--- src/rtl/mc_datapath_pkg.sv ---
// Shared types for the multi-cycle RV32I-subset datapath.
// FSM states, opcodes, ALU operations and access-size encodings.
package mc_pkg;

    typedef enum logic [2:0] {
        FETCH,
        DECODE,
        EXEC,
        MEM,
        WB,
        HALT
    } state_t;

    localparam logic [6:0] OP_R      = 7'b0110011;
    localparam logic [6:0] OP_I      = 7'b0010011;
    localparam logic [6:0] OP_LOAD   = 7'b0000011;
    localparam logic [6:0] OP_STORE  = 7'b0100011;
    localparam logic [6:0] OP_BRANCH = 7'b1100011;
    localparam logic [6:0] OP_JAL    = 7'b1101111;

    typedef enum logic [3:0] {
        ALU_ADD,
        ALU_SUB,
        ALU_AND,
        ALU_OR,
        ALU_XOR,
        ALU_SLT,
        ALU_SLTU,
        ALU_SLL,
        ALU_SRL,
        ALU_SRA
    } aluOp_t;

    localparam logic [1:0] SIZE_BYTE = 2'b00;
    localparam logic [1:0] SIZE_HALF = 2'b01;
    localparam logic [1:0] SIZE_WORD = 2'b10;

    // bit30 selects SUB (register form only) and SRA
    function automatic aluOp_t aluDecode(
        input logic [2:0] funct3,
        input logic       bit30,
        input logic       isReg
    );
        aluOp_t op;
        op = ALU_ADD;
        unique case (funct3)
            3'b000: op = (isReg && bit30) ? ALU_SUB : ALU_ADD;
            3'b001: op = ALU_SLL;
            3'b010: op = ALU_SLT;
            3'b011: op = ALU_SLTU;
            3'b100: op = ALU_XOR;
            3'b101: op = bit30 ? ALU_SRA : ALU_SRL;
            3'b110: op = ALU_OR;
            3'b111: op = ALU_AND;
            default: op = ALU_ADD;
        endcase
        return op;
    endfunction

endpackage

--- src/rtl/mc_datapath_alu.sv ---
// Shared combinational ALU for the multi-cycle datapath.
// Shifts use only the low five bits of b; arithmetic wraps.
module mc_alu
    import mc_pkg::*;
#(
    parameter int DWIDTH = 32
) (
    input  aluOp_t            op,
    input  logic [DWIDTH-1:0] a,
    input  logic [DWIDTH-1:0] b,
    output logic [DWIDTH-1:0] y
);

    logic [4:0] shamt;

    assign shamt = b[4:0];

    always_comb begin
        y = '0;
        unique case (op)
            ALU_ADD:  y = a + b;
            ALU_SUB:  y = a - b;
            ALU_AND:  y = a & b;
            ALU_OR:   y = a | b;
            ALU_XOR:  y = a ^ b;
            ALU_SLT:  y = DWIDTH'($signed(a) < $signed(b));
            ALU_SLTU: y = DWIDTH'(a < b);
            ALU_SLL:  y = a << shamt;
            ALU_SRL:  y = a >> shamt;
            ALU_SRA:  y = $signed(a) >>> shamt;
            default:  y = '0;
        endcase
    end

endmodule

--- src/rtl/mc_datapath.sv ---
// Multi-cycle RV32I-subset datapath with ready/valid memory ports.
// Define MC_DATAPATH_RETIRE_CNT_EN to add the 64-bit instret counter.
module mc_datapath
    import mc_pkg::*;
#(
    parameter int                DWIDTH   = 32,
    parameter int                NREGS    = 32,
    parameter logic [DWIDTH-1:0] RESET_PC = '0
) (
    input  logic              clk,
    input  logic              reset,
    output logic              imem_req,
    output logic [DWIDTH-1:0] imem_addr,
    input  logic [31:0]       imem_rdata,
    input  logic              imem_ready,
    output logic              dmem_req,
    output logic              dmem_we,
    output logic [1:0]        dmem_size,
    output logic [DWIDTH-1:0] dmem_addr,
    output logic [DWIDTH-1:0] dmem_wdata,
    input  logic [DWIDTH-1:0] dmem_rdata,
    input  logic              dmem_ready,
    output logic              halted,
    output logic [DWIDTH-1:0] pc_out
`ifdef MC_DATAPATH_RETIRE_CNT_EN
    ,
    output logic [63:0]       instret
`endif
);

    localparam int AW = $clog2(NREGS);

    state_t            state;
    state_t            nextState;
    logic [DWIDTH-1:0] pc;
    logic [31:0]       ir;
    logic [DWIDTH-1:0] regA;
    logic [DWIDTH-1:0] regB;
    logic [DWIDTH-1:0] aluOut;
    logic [DWIDTH-1:0] mdr;
    logic [DWIDTH-1:0] rf [NREGS];

    logic [6:0]        opcode;
    logic [2:0]        funct3;
    logic [AW-1:0]     rd;
    logic [AW-1:0]     rs1;
    logic [AW-1:0]     rs2;
    logic              isR;
    logic              isI;
    logic              isLoad;
    logic              isStore;
    logic              isBranch;
    logic              isJal;
    logic              legalOp;
    logic              brLegal;
    logic              brTaken;

    logic signed [31:0] imm32;
    logic [DWIDTH-1:0] imm;
    logic [DWIDTH-1:0] pcPlus4;
    logic [DWIDTH-1:0] pcTarget;
    logic [DWIDTH-1:0] ldExt;

    aluOp_t            aluOp;
    logic [DWIDTH-1:0] aluA;
    logic [DWIDTH-1:0] aluB;
    logic [DWIDTH-1:0] aluRes;

    assign opcode   = ir[6:0];
    assign funct3   = ir[14:12];
    assign rd       = ir[7 +: AW];
    assign rs1      = ir[15 +: AW];
    assign rs2      = ir[20 +: AW];

    assign isR      = (opcode == OP_R);
    assign isI      = (opcode == OP_I);
    assign isLoad   = (opcode == OP_LOAD);
    assign isStore  = (opcode == OP_STORE);
    assign isBranch = (opcode == OP_BRANCH);
    assign isJal    = (opcode == OP_JAL);
    assign legalOp  = isR | isI | isLoad | isStore | isBranch | isJal;
    assign brLegal  = (funct3[2:1] == 2'b00);

    // Branch compare reuses the ALU subtract; funct3[0] flips BEQ into BNE
    assign brTaken  = (aluRes == '0) ^ funct3[0];

    always_comb begin
        imm32 = {{20{ir[31]}}, ir[31:20]};
        unique case (1'b1)
            isStore:  imm32 = {{20{ir[31]}}, ir[31:25], ir[11:7]};
            isBranch: imm32 = {{20{ir[31]}}, ir[7], ir[30:25],
                               ir[11:8], 1'b0};
            isJal:    imm32 = {{12{ir[31]}}, ir[19:12], ir[20],
                               ir[30:21], 1'b0};
            default:  imm32 = {{20{ir[31]}}, ir[31:20]};
        endcase
    end

    assign imm      = DWIDTH'(imm32);
    assign pcPlus4  = pc + DWIDTH'(4);
    assign pcTarget = pc + imm;

    always_comb begin
        aluOp = ALU_ADD;
        aluA  = regA;
        aluB  = imm;
        unique case (1'b1)
            isBranch: begin
                aluOp = ALU_SUB;
                aluB  = regB;
            end
            isJal: begin
                aluA = pc;
                aluB = DWIDTH'(4);
            end
            isR: begin
                aluOp = aluDecode(funct3, ir[30], 1'b1);
                aluB  = regB;
            end
            isI:     aluOp = aluDecode(funct3, ir[30], 1'b0);
            default: aluOp = ALU_ADD;
        endcase
    end

    mc_alu #(
        .DWIDTH(DWIDTH)
    ) uAlu (
        .op(aluOp),
        .a (aluA),
        .b (aluB),
        .y (aluRes)
    );

    always_comb begin
        ldExt = dmem_rdata;
        unique case (funct3[1:0])
            SIZE_BYTE: ldExt = funct3[2]
                ? DWIDTH'(dmem_rdata[7:0])
                : DWIDTH'($signed(dmem_rdata[7:0]));
            SIZE_HALF: ldExt = funct3[2]
                ? DWIDTH'(dmem_rdata[15:0])
                : DWIDTH'($signed(dmem_rdata[15:0]));
            default:   ldExt = dmem_rdata;
        endcase
    end

    always_ff @(posedge clk or negedge reset) begin
        if (!reset) begin
            state <= FETCH;
        end else begin
            state <= nextState;
        end
    end

    always_comb begin
        nextState = state;
        unique case (state)
            FETCH:  if (imem_ready) nextState = DECODE;
            DECODE: nextState = legalOp ? EXEC : HALT;
            EXEC: begin
                unique case (1'b1)
                    isBranch:         nextState = brLegal ? FETCH : HALT;
                    isLoad || isStore: nextState = MEM;
                    default:          nextState = WB;
                endcase
            end
            MEM:    if (dmem_ready) nextState = isStore ? FETCH : WB;
            WB:     nextState = FETCH;
            HALT:   nextState = HALT;
            default: nextState = FETCH;
        endcase
    end

    // Requests are gated by reset so they drop the instant it asserts
    always_comb begin
        imem_req   = 1'b0;
        dmem_req   = 1'b0;
        dmem_we    = 1'b0;
        dmem_size  = SIZE_BYTE;
        dmem_addr  = '0;
        dmem_wdata = '0;
        if (reset) begin
            unique case (state)
                FETCH: imem_req = 1'b1;
                MEM: begin
                    dmem_req   = 1'b1;
                    dmem_we    = isStore;
                    dmem_size  = funct3[1:0];
                    dmem_addr  = aluOut;
                    dmem_wdata = regB;
                end
                default: ;
            endcase
        end
    end

    assign halted    = (state == HALT);
    assign imem_addr = pc;
    assign pc_out    = pc;

    always_ff @(posedge clk or negedge reset) begin
        if (!reset) begin
            pc     <= RESET_PC;
            ir     <= '0;
            regA   <= '0;
            regB   <= '0;
            aluOut <= '0;
            mdr    <= '0;
        end else begin
            unique case (state)
                FETCH: if (imem_ready) ir <= imem_rdata;
                DECODE: begin
                    regA <= rf[rs1];
                    regB <= rf[rs2];
                end
                EXEC: begin
                    aluOut <= aluRes;
                    unique case (1'b1)
                        isJal: pc <= pcTarget;
                        isBranch: begin
                            if (brLegal) pc <= brTaken ? pcTarget : pcPlus4;
                        end
                        default: pc <= pcPlus4;
                    endcase
                end
                MEM: if (dmem_ready && !isStore) mdr <= ldExt;
                default: ;
            endcase
        end
    end

    always_ff @(posedge clk or negedge reset) begin
        if (!reset) begin
            for (int i = 0; i < NREGS; i++) rf[i] <= '0;
        end else if (state == WB && rd != '0) begin
            rf[rd] <= isLoad ? mdr : aluOut;
        end
    end

`ifdef MC_DATAPATH_RETIRE_CNT_EN
    logic retireEv;

    assign retireEv = (state == WB)
        || (state == MEM && isStore && dmem_ready)
        || (state == EXEC && isBranch && brLegal);

    always_ff @(posedge clk or negedge reset) begin
        if (!reset) begin
            instret <= '0;
        end else if (retireEv) begin
            instret <= instret + 64'd1;
        end
    end
`endif

endmodule

--- config.mk ---
export PLATFORM = asap7
export DESIGN_NAME = mc_datapath
export DESIGN_NICKNAME = d
export VERILOG_FILES = /design/src/rtl/mc_datapath_pkg.sv /design/src/rtl/mc_datapath_alu.sv /design/src/rtl/mc_datapath.sv
export SDC_FILE = /design/constraint.sdc
export NUM_CORES = 2
export LEC_CHECK = 0
export BUFFER_PORTS_ARGS = -buffer_cell BUFx3_ASAP7_75t_R
export CAP_MARGIN = 20
export CORE_ASPECT_RATIO = 0.9
export CORE_UTILIZATION = 30
export CORNER = BC
export DETAILED_ROUTE_END_ITERATION = 12
export GPL_ROUTABILITY_DRIVEN = 0
export PLACE_DENSITY_LB_ADDON = 0.2
export SLEW_MARGIN = 20
export SYNTH_ARGS = -nofsm -noshare
export SYNTH_HDL_FRONTEND = slang
export SYNTH_HIERARCHICAL = 1
export SYNTH_MINIMUM_KEEP_SIZE = 0
export SYNTH_SLANG_ARGS = --single-unit
--- constraint.sdc ---
# times in ps, capacitances in fF
create_clock -name clk -period 740 [get_ports clk]
set_clock_uncertainty 20 [all_clocks]
set_input_delay 37 -clock clk [delete_from_list [all_inputs] [get_ports clk]]
set_output_delay 37 -clock clk [all_outputs]
set_load 1 [all_outputs]
-- After elaboration in Yosys (flattened, before gate mapping)
Cells that the tools add are included.
- output and inout port bits: 134
- bits in writable memories: 0
- input bits: 68
- memories kept: 0
- latch bits: 0
- ROM bits: 0
- bits in registers: 1219
- word-level logic and storage cells: 156
- shifts and indexed selects: 3
- reduce and logical (&&, ||, !) cells: 17
- multipliers: 0
- divide/modulo/power cells: 0
- bitwise logic cells: 12
- magnitude comparators: 6
- $add $sub $neg: 4
- equality and inequality tests: 31
- mux-type cells: 44
- operators by type and width (operator ; number):
    1024-bit bitwise mux ; 1
    32-bit two-way mux ; 15
    32-bit binary-select mux with 5-bit select ; 2
    32-bit one-hot mux with 10 select lines ; 1
    32-bit one-hot mux with 2 select lines ; 3
    32-bit demux with 5-bit select ; 1
    32-bit adder ; 2
    32-bit less-than comparator ; 2
    4-bit one-hot mux with 8 select lines ; 2
    20-bit one-hot mux with 3 select lines ; 1
    32-bit by 3-bit adder with 32-bit output, second input constant ; 1
    32-bit bitwise AND ; 1
    32-bit logical NOT ; 1
    32-bit bitwise OR ; 1
    32-bit by 5-bit << shifter with 32-bit output ; 1
    32-bit by 5-bit >> shifter with 32-bit output ; 1
    32-bit by 5-bit >>> shifter with 32-bit output ; 1
    32-bit subtractor ; 1
    32-bit XOR ; 1
    3-bit equality test, second input constant ; 6
    6-bit greater-or-equal comparator, second input constant ; 3
    5-bit NOT with 6-bit output ; 3
    4-bit by 3-bit equality test with 1-bit output, second input constant ; 4
    3-bit two-way mux ; 5
    other kinds (29) ; 57

-- Depth between registers and ports, before layout
- depth after elaboration: 10
- gate-level depth with buffers: 34
- mapped depth without buffers: 29

-- By module
The synthesis kept the hierarchy.
- by module, submodules not included (module ; times used ; cells an instance ; area each (um^2) ; seq. area each (um^2)):
    mc_datapath ; 1 ; 8650 ; 1115.020 ; 449.968
    mc_alu ; 1 ; 1480 ; 149.430 ; 0.000

-- Worst setup path before layout
No wires, ideal clock.
- path type: register -> register
- from: register ir[2]
- to: register pc[22] (netlist: imem_addr[22])
- path slack: -72.3 ps
- stages on the path, launching flop included: 32
- period minus slack after synthesis: 812.3 ps
- required time: 705.3 ps
- arrival time: 777.7 ps
- library setup time: 14.7 ps
- buffers on the path: 6
- path through: DFFASRHQNx1 OR4x1 OR4x1 BUFx2 BUFx2 BUFx2 BUFx2 NAND2x1 OA21x2 XNOR2x2 OA211x2 OA31x2 OA211x2 OR3x1 AO21x1 AOI21x1 MAJx2 MAJx2 FAx1 AO21x1 OR4x1 AO21x1 OR4x1 OR5x1 OR4x1 XNOR2x2 AO21x1 BUFx2 BUFx2 AO21x1 OA211x2 XNOR2x2
- elaborated cells on any way between the ends: 39
- those cells by class: add/sub (3); order compare (2); eq/ne (15); shift (3); mux (8); bitwise (4); reduce/logical (4)
- RTL lines (item ; RTL line ; text):
    start, declared ; mc_datapath.sv:36 ; logic [31:0] ir;
    start signal, assigned ; mc_datapath.sv:211 ; FETCH: if (imem_ready) ir <= imem_rdata;
    7-bit equality test (*) ; mc_datapath.sv:80 ; assign isJal = (opcode == OP_JAL);
    32-bit two-way mux (*) ; mc_datapath.sv:107 ; unique case (1'b1)
    named net aluA[4] ; mc_datapath.sv:65 ; logic [DWIDTH-1:0] aluA;
    32-bit subtractor (tied with other cells) ; mc_datapath_alu.sv:22 ; ALU_SUB: y = a - b;
    32-bit one-hot mux with 10 select lines (*) ; mc_datapath_alu.sv:20 ; unique case (op)
    named net aluRes[31] ; mc_datapath.sv:67 ; logic [DWIDTH-1:0] aluRes;
    32-bit logical NOT (*) ; mc_datapath.sv:85 ; assign brTaken = (aluRes == '0) ^ funct3[0];
    1-bit XOR (*) ; mc_datapath.sv:85 ;
    32-bit two-way mux (*) (2 in a row) ; mc_datapath.sv:221 ; if (brLegal) pc <= brTaken ? pcTarget : pcPlus4;
    32-bit one-hot mux with 2 select lines (*) ; mc_datapath.sv:218 ; unique case (1'b1)
    end signal, assigned ; mc_datapath.sv:219 ; isJal: pc <= pcTarget;
    end signal, assigned ; mc_datapath.sv:221 ;
    end signal, assigned ; mc_datapath.sv:223 ; default: pc <= pcPlus4;
    end, declared ; mc_datapath.sv:35 ; logic [DWIDTH-1:0] pc;
The timed path passes the listed nets; every way through them passes the cells marked *. The select of a mux whose other input is x is not followed.
A chain may end at the register's enable or synchronous reset.

-- Worst setup path in the final report
- from: register ir[2]
- to: register pc[31] (netlist: imem_addr[31])
- word-level cells in the longest chain between the ends: 10
- elaborated cells on any way between the ends: 39
- those cells by class: add/sub (3); order compare (2); eq/ne (15); shift (3); mux (8); bitwise (4); reduce/logical (4)
- ends and longest elaborated chain (item ; RTL line ; text):
    7-bit equality test (tied with other cells) ; mc_datapath.sv:80 ;
    20-bit one-hot mux with 3 select lines / 2-bit OR reduction (equally long branches) ; n/a ;
    32-bit one-hot mux with 2 select lines (*) ; mc_datapath.sv:107 ;
    named net aluB[1] ; mc_datapath.sv:66 ; logic [DWIDTH-1:0] aluB;
    32-bit subtractor (tied with other cells) ; mc_datapath_alu.sv:22 ;
    32-bit one-hot mux with 10 select lines (*) ; mc_datapath_alu.sv:20 ;
    named net aluRes[31] ; mc_datapath.sv:67 ;
    32-bit logical NOT (*) ; mc_datapath.sv:85 ;
    1-bit XOR (*) ; mc_datapath.sv:85 ;
    32-bit two-way mux (*) (2 in a row) ; mc_datapath.sv:221 ;
    32-bit one-hot mux with 2 select lines (*) ; mc_datapath.sv:218 ;
Marked as above.

==> metrics.cfg <==
[outcome]
status=complete, but fails checks
violations=setup timing

[logic_synthesis]
synth_area_leaders=DFFASRHQNx1 (36%), AO21x1 (12%), NOR2x1 (9.7%)
ys_ff_latch=1187
synthFlopType=DFFASRHQNx1
synth_top_cell_area_share_pct=35.6
synth_top_area_cell=DFFASRHQNx1
async_reset_ff_share_pct=100
seq_area_frac_synth_pct=35.6
syn_area_um2=1260
synthCells=10100
avgSynthCellArea_um2=0.125
synth_cell_types=53
ys_warn_count=33

[grt]
grt_pass1_vias=89200
grt_pass1_wl_um=62500
grt_start_max_net_pins=112
grt_usage_pct=11.7
overflow=0

[clock_network]
clockBufferDepth=4
cts.clk_slew.worst_paths_ps=14
htree_num_levels=3
cts_buffers=75
tritoncts=built
root_buffer=BUFx16f
clock_latency_ps=98
numClockSinks=1187

[timing]
fmax_mhz=1340
setup_viol=8
min_period_ps=747
min_period_over_period_pct=101
relSlewSlack_pct=19.4
finalHoldViolCount=0
setup_slack_ps=-6.81
worst_pin_slew_ps=258
drv_slew=0
rsz0062_at_grt=true

[floorplanning]
num_rows=227
start_util_pct=30.2
die_w_um=70.4
fp.dieArea_um2=4480
fp.dieH_um=63.6
core_um2=4190
num_io_pins=202

[placement]
hpwl_um=29000
post-place-ws_ps=-11.1
portBuffers=201
dp.cells=11600

[routing]
antenna_left=0
initialDrtViolationCount=2740
remaining_drc_errors=0
routed-wl-m4_um=5510
wl_m2_um=17700
dr_total_vias=108000
finalWirelength_um=45800
detail_route.wl_per_cell_um=3.73
route.m3.wl_um=21600
post_drt_via_cell_ratio=8.75
dr.pass1.iters=6

[setup_path]
crit_top_cell=OR4x1
crit_path_end_kind=flop
start_kind=flop
cp_data_arrival_time_ps=813
crit_type=reg2reg
critical_path_required_ps=806
rr_startpoint=ir[2]$_DFFE_PN0P_
startpoint=ir[2]$_DFFE_PN0P_
slowest_delay_ps=47
slowest_stage=DFFASRHQNx1
cp_max_fo=8

[power_and_ir_drop]
power_density_nw_per_um2=14300
worst_ir_drop_vdd_v=0.00587
p_leak_nw=800

[layout]
area_growth_pct=11.4
antenna_cells=0
drive_gt1_share_pct=28.8
fin_nets=11600
stdcell_count=12300
fin_util_pct=33.6

[min_path]
hold_path_class=reg2reg
worstHoldStart=imem_addr[0]$_DFFE_PN0P_

[job]
max-cap-violations=0

==> synth_stat cells (77+ instances only) <==
| library cell | n |
|---|---|
| NAND2x1 | 958 |
| INVx1 | 637 |
| OR3x1 | 524 |
| AO21x1 | 1748 |
| XNOR2x2 | 87 |
| AOI21x1 | 96 |
| OAI21x1 | 77 |
| OA211x2 | 1051 |
| BUFx2 | 1004 |
| OAI22x1 | 90 |
| OA21x2 | 350 |
| NOR2x1 | 1409 |
| DFFASRHQNx1 | 1187 |
| AND3x1 | 178 |
| AND2x2 | 222 |
==> stage by stage <==
stage	hold WS, ps	total power, W	setup TNS (ps)	cell area [µm²]
after floorplan	0.0965	0.0147	-182	1320
after global placement	18.9	0.0170	-72.2	1320
after detailed placement	18.8	0.0171	-55.9	1320
after CTS	0.00824	0.0199	0	1400
after global routing	14.6	0.0207	-274	1410
final	23.7	0.0201	-22.2	1410
==> worst max-delay path: cells and delay by family, from the launching register on <==
kind | cells | cell delay, ps
compound gates | 13 | 243
buf+inv | 5 | 87
xor+xnor | 1 | 26
simple gates | 10 | 235
flops | 1 | 47
fa+ha+maj | 3 | 67
==> path summary, 6_finish.rpt <==
check	cells past startpoint	end	slack (ps)
worst max register to register	32	imem_addr[31]$_DFFE_PN0P_	-7
worst min register to register	1	imem_addr[0]$_DFFE_PN0P_	24
worst max-delay path	32	imem_addr[31]$_DFFE_PN0P_	-7
max in group asynchronous	12	rf[563]$_DFFE_PN0P_	324
worst min-delay path	1	imem_addr[0]$_DFFE_PN0P_	24
min in group asynchronous	7	imem_addr[18]$_DFFE_PN0P_	26
==> sequential cells by signal, indices dropped and copies added (netlist names) <==
| name | count |
|---|---|
| regB | 32 |
| ir | 32 |
| rf | 992 |
| mdr | 32 |
| state | 3 |
| regA | 32 |
| imem_addr | 32 |
| aluOut | 32 |
==> cells by family after synthesis <==
logic type	after synthesis	synth area share, %
AOI/OAI and AO/OA	3563	29.1
DFF	1187	35.6
and+or+nand+nor	3493	24.4
other	1	0.00346
xor gates and xnor gates	142	1.80
adders and majority gates	79	0.837
buffers and inverters	1665	8.21
==> where the power goes <==
| part | switching [W] | total (W) | leakage, nW | internal [W] |
|---|---|---|---|---|
| clock | 0.000973 | 0.00251 | 40.0 | 0.00153 |
| sequential | 0.00108 | 0.00427 | 123 | 0.00320 |
| combinational | 0.00679 | 0.0133 | 637 | 0.00655 |
==> cell type report <==
cell class / count / area [µm²]
tap: 683 / 19.9
sequential: 1187 / 450
multi-input combinational: 7277 / 713
inverter: 638 / 28.1
timing repair buffer: 1181 / 106
clock buffer: 107 / 37.7
tie: 1187 / 51.9
fill: 19600 / 2780
clock inverter: 22 / 2.19
==> cell usage in the layout (no fill, tap or decap), types with 9 or more instances in the layout <==
cell type,instances
BUFx16f,21
AOI211x1,19
AND5x1,9
BUFx12,22
OR2x2,74
XOR2x2,54
AOI21x1,96
NOR2x2,18
OA21x2,350
AO21x1,1744
BUFx24,68
NAND2x2,9
BUFx3,585
AO211x2,9
OAI21x1,77
OA22x2,24
TIEHIx1,1187
OR5x1,26
AND4x1,23
NAND2x1,949
MAJx2,76
AO221x1,42
NOR2x1,1391
OAI22x1,90
DFFASRHQNx1,1187
AOI22x1,9
XNOR2x2,87
AND3x1,174
OR3x1,522
AO32x1,13
BUFx2,503
BUFx6f,70
INVx3,15
INVx1,630
AND2x2,219
OR4x1,46
BUFx8,14
OA211x2,1051
==> metal layers <==
layer  vias to the layer above  GRT usage [%]  part of all wire, %
M7                           -         0.0110               0.0087
M1                       36400              -                    -
M6                           2         0.0521                0.057
M3                        8052           23.2                   47
M4                         497           3.60                   12
M5                           8           1.63                  2.0
M2                       62500           28.4                   39
==> repair_timing <==
action                     4_1_cts  5_1_grt
gates resized for setup          6       19
setup endpoints to repair       17       29
hold endpoints to repair       407        0
setup buffers                   10       20
gates cloned                     0        3
pin swaps                       12       12
hold buffers                   496        0
Power figures use the tool's default switching activity.
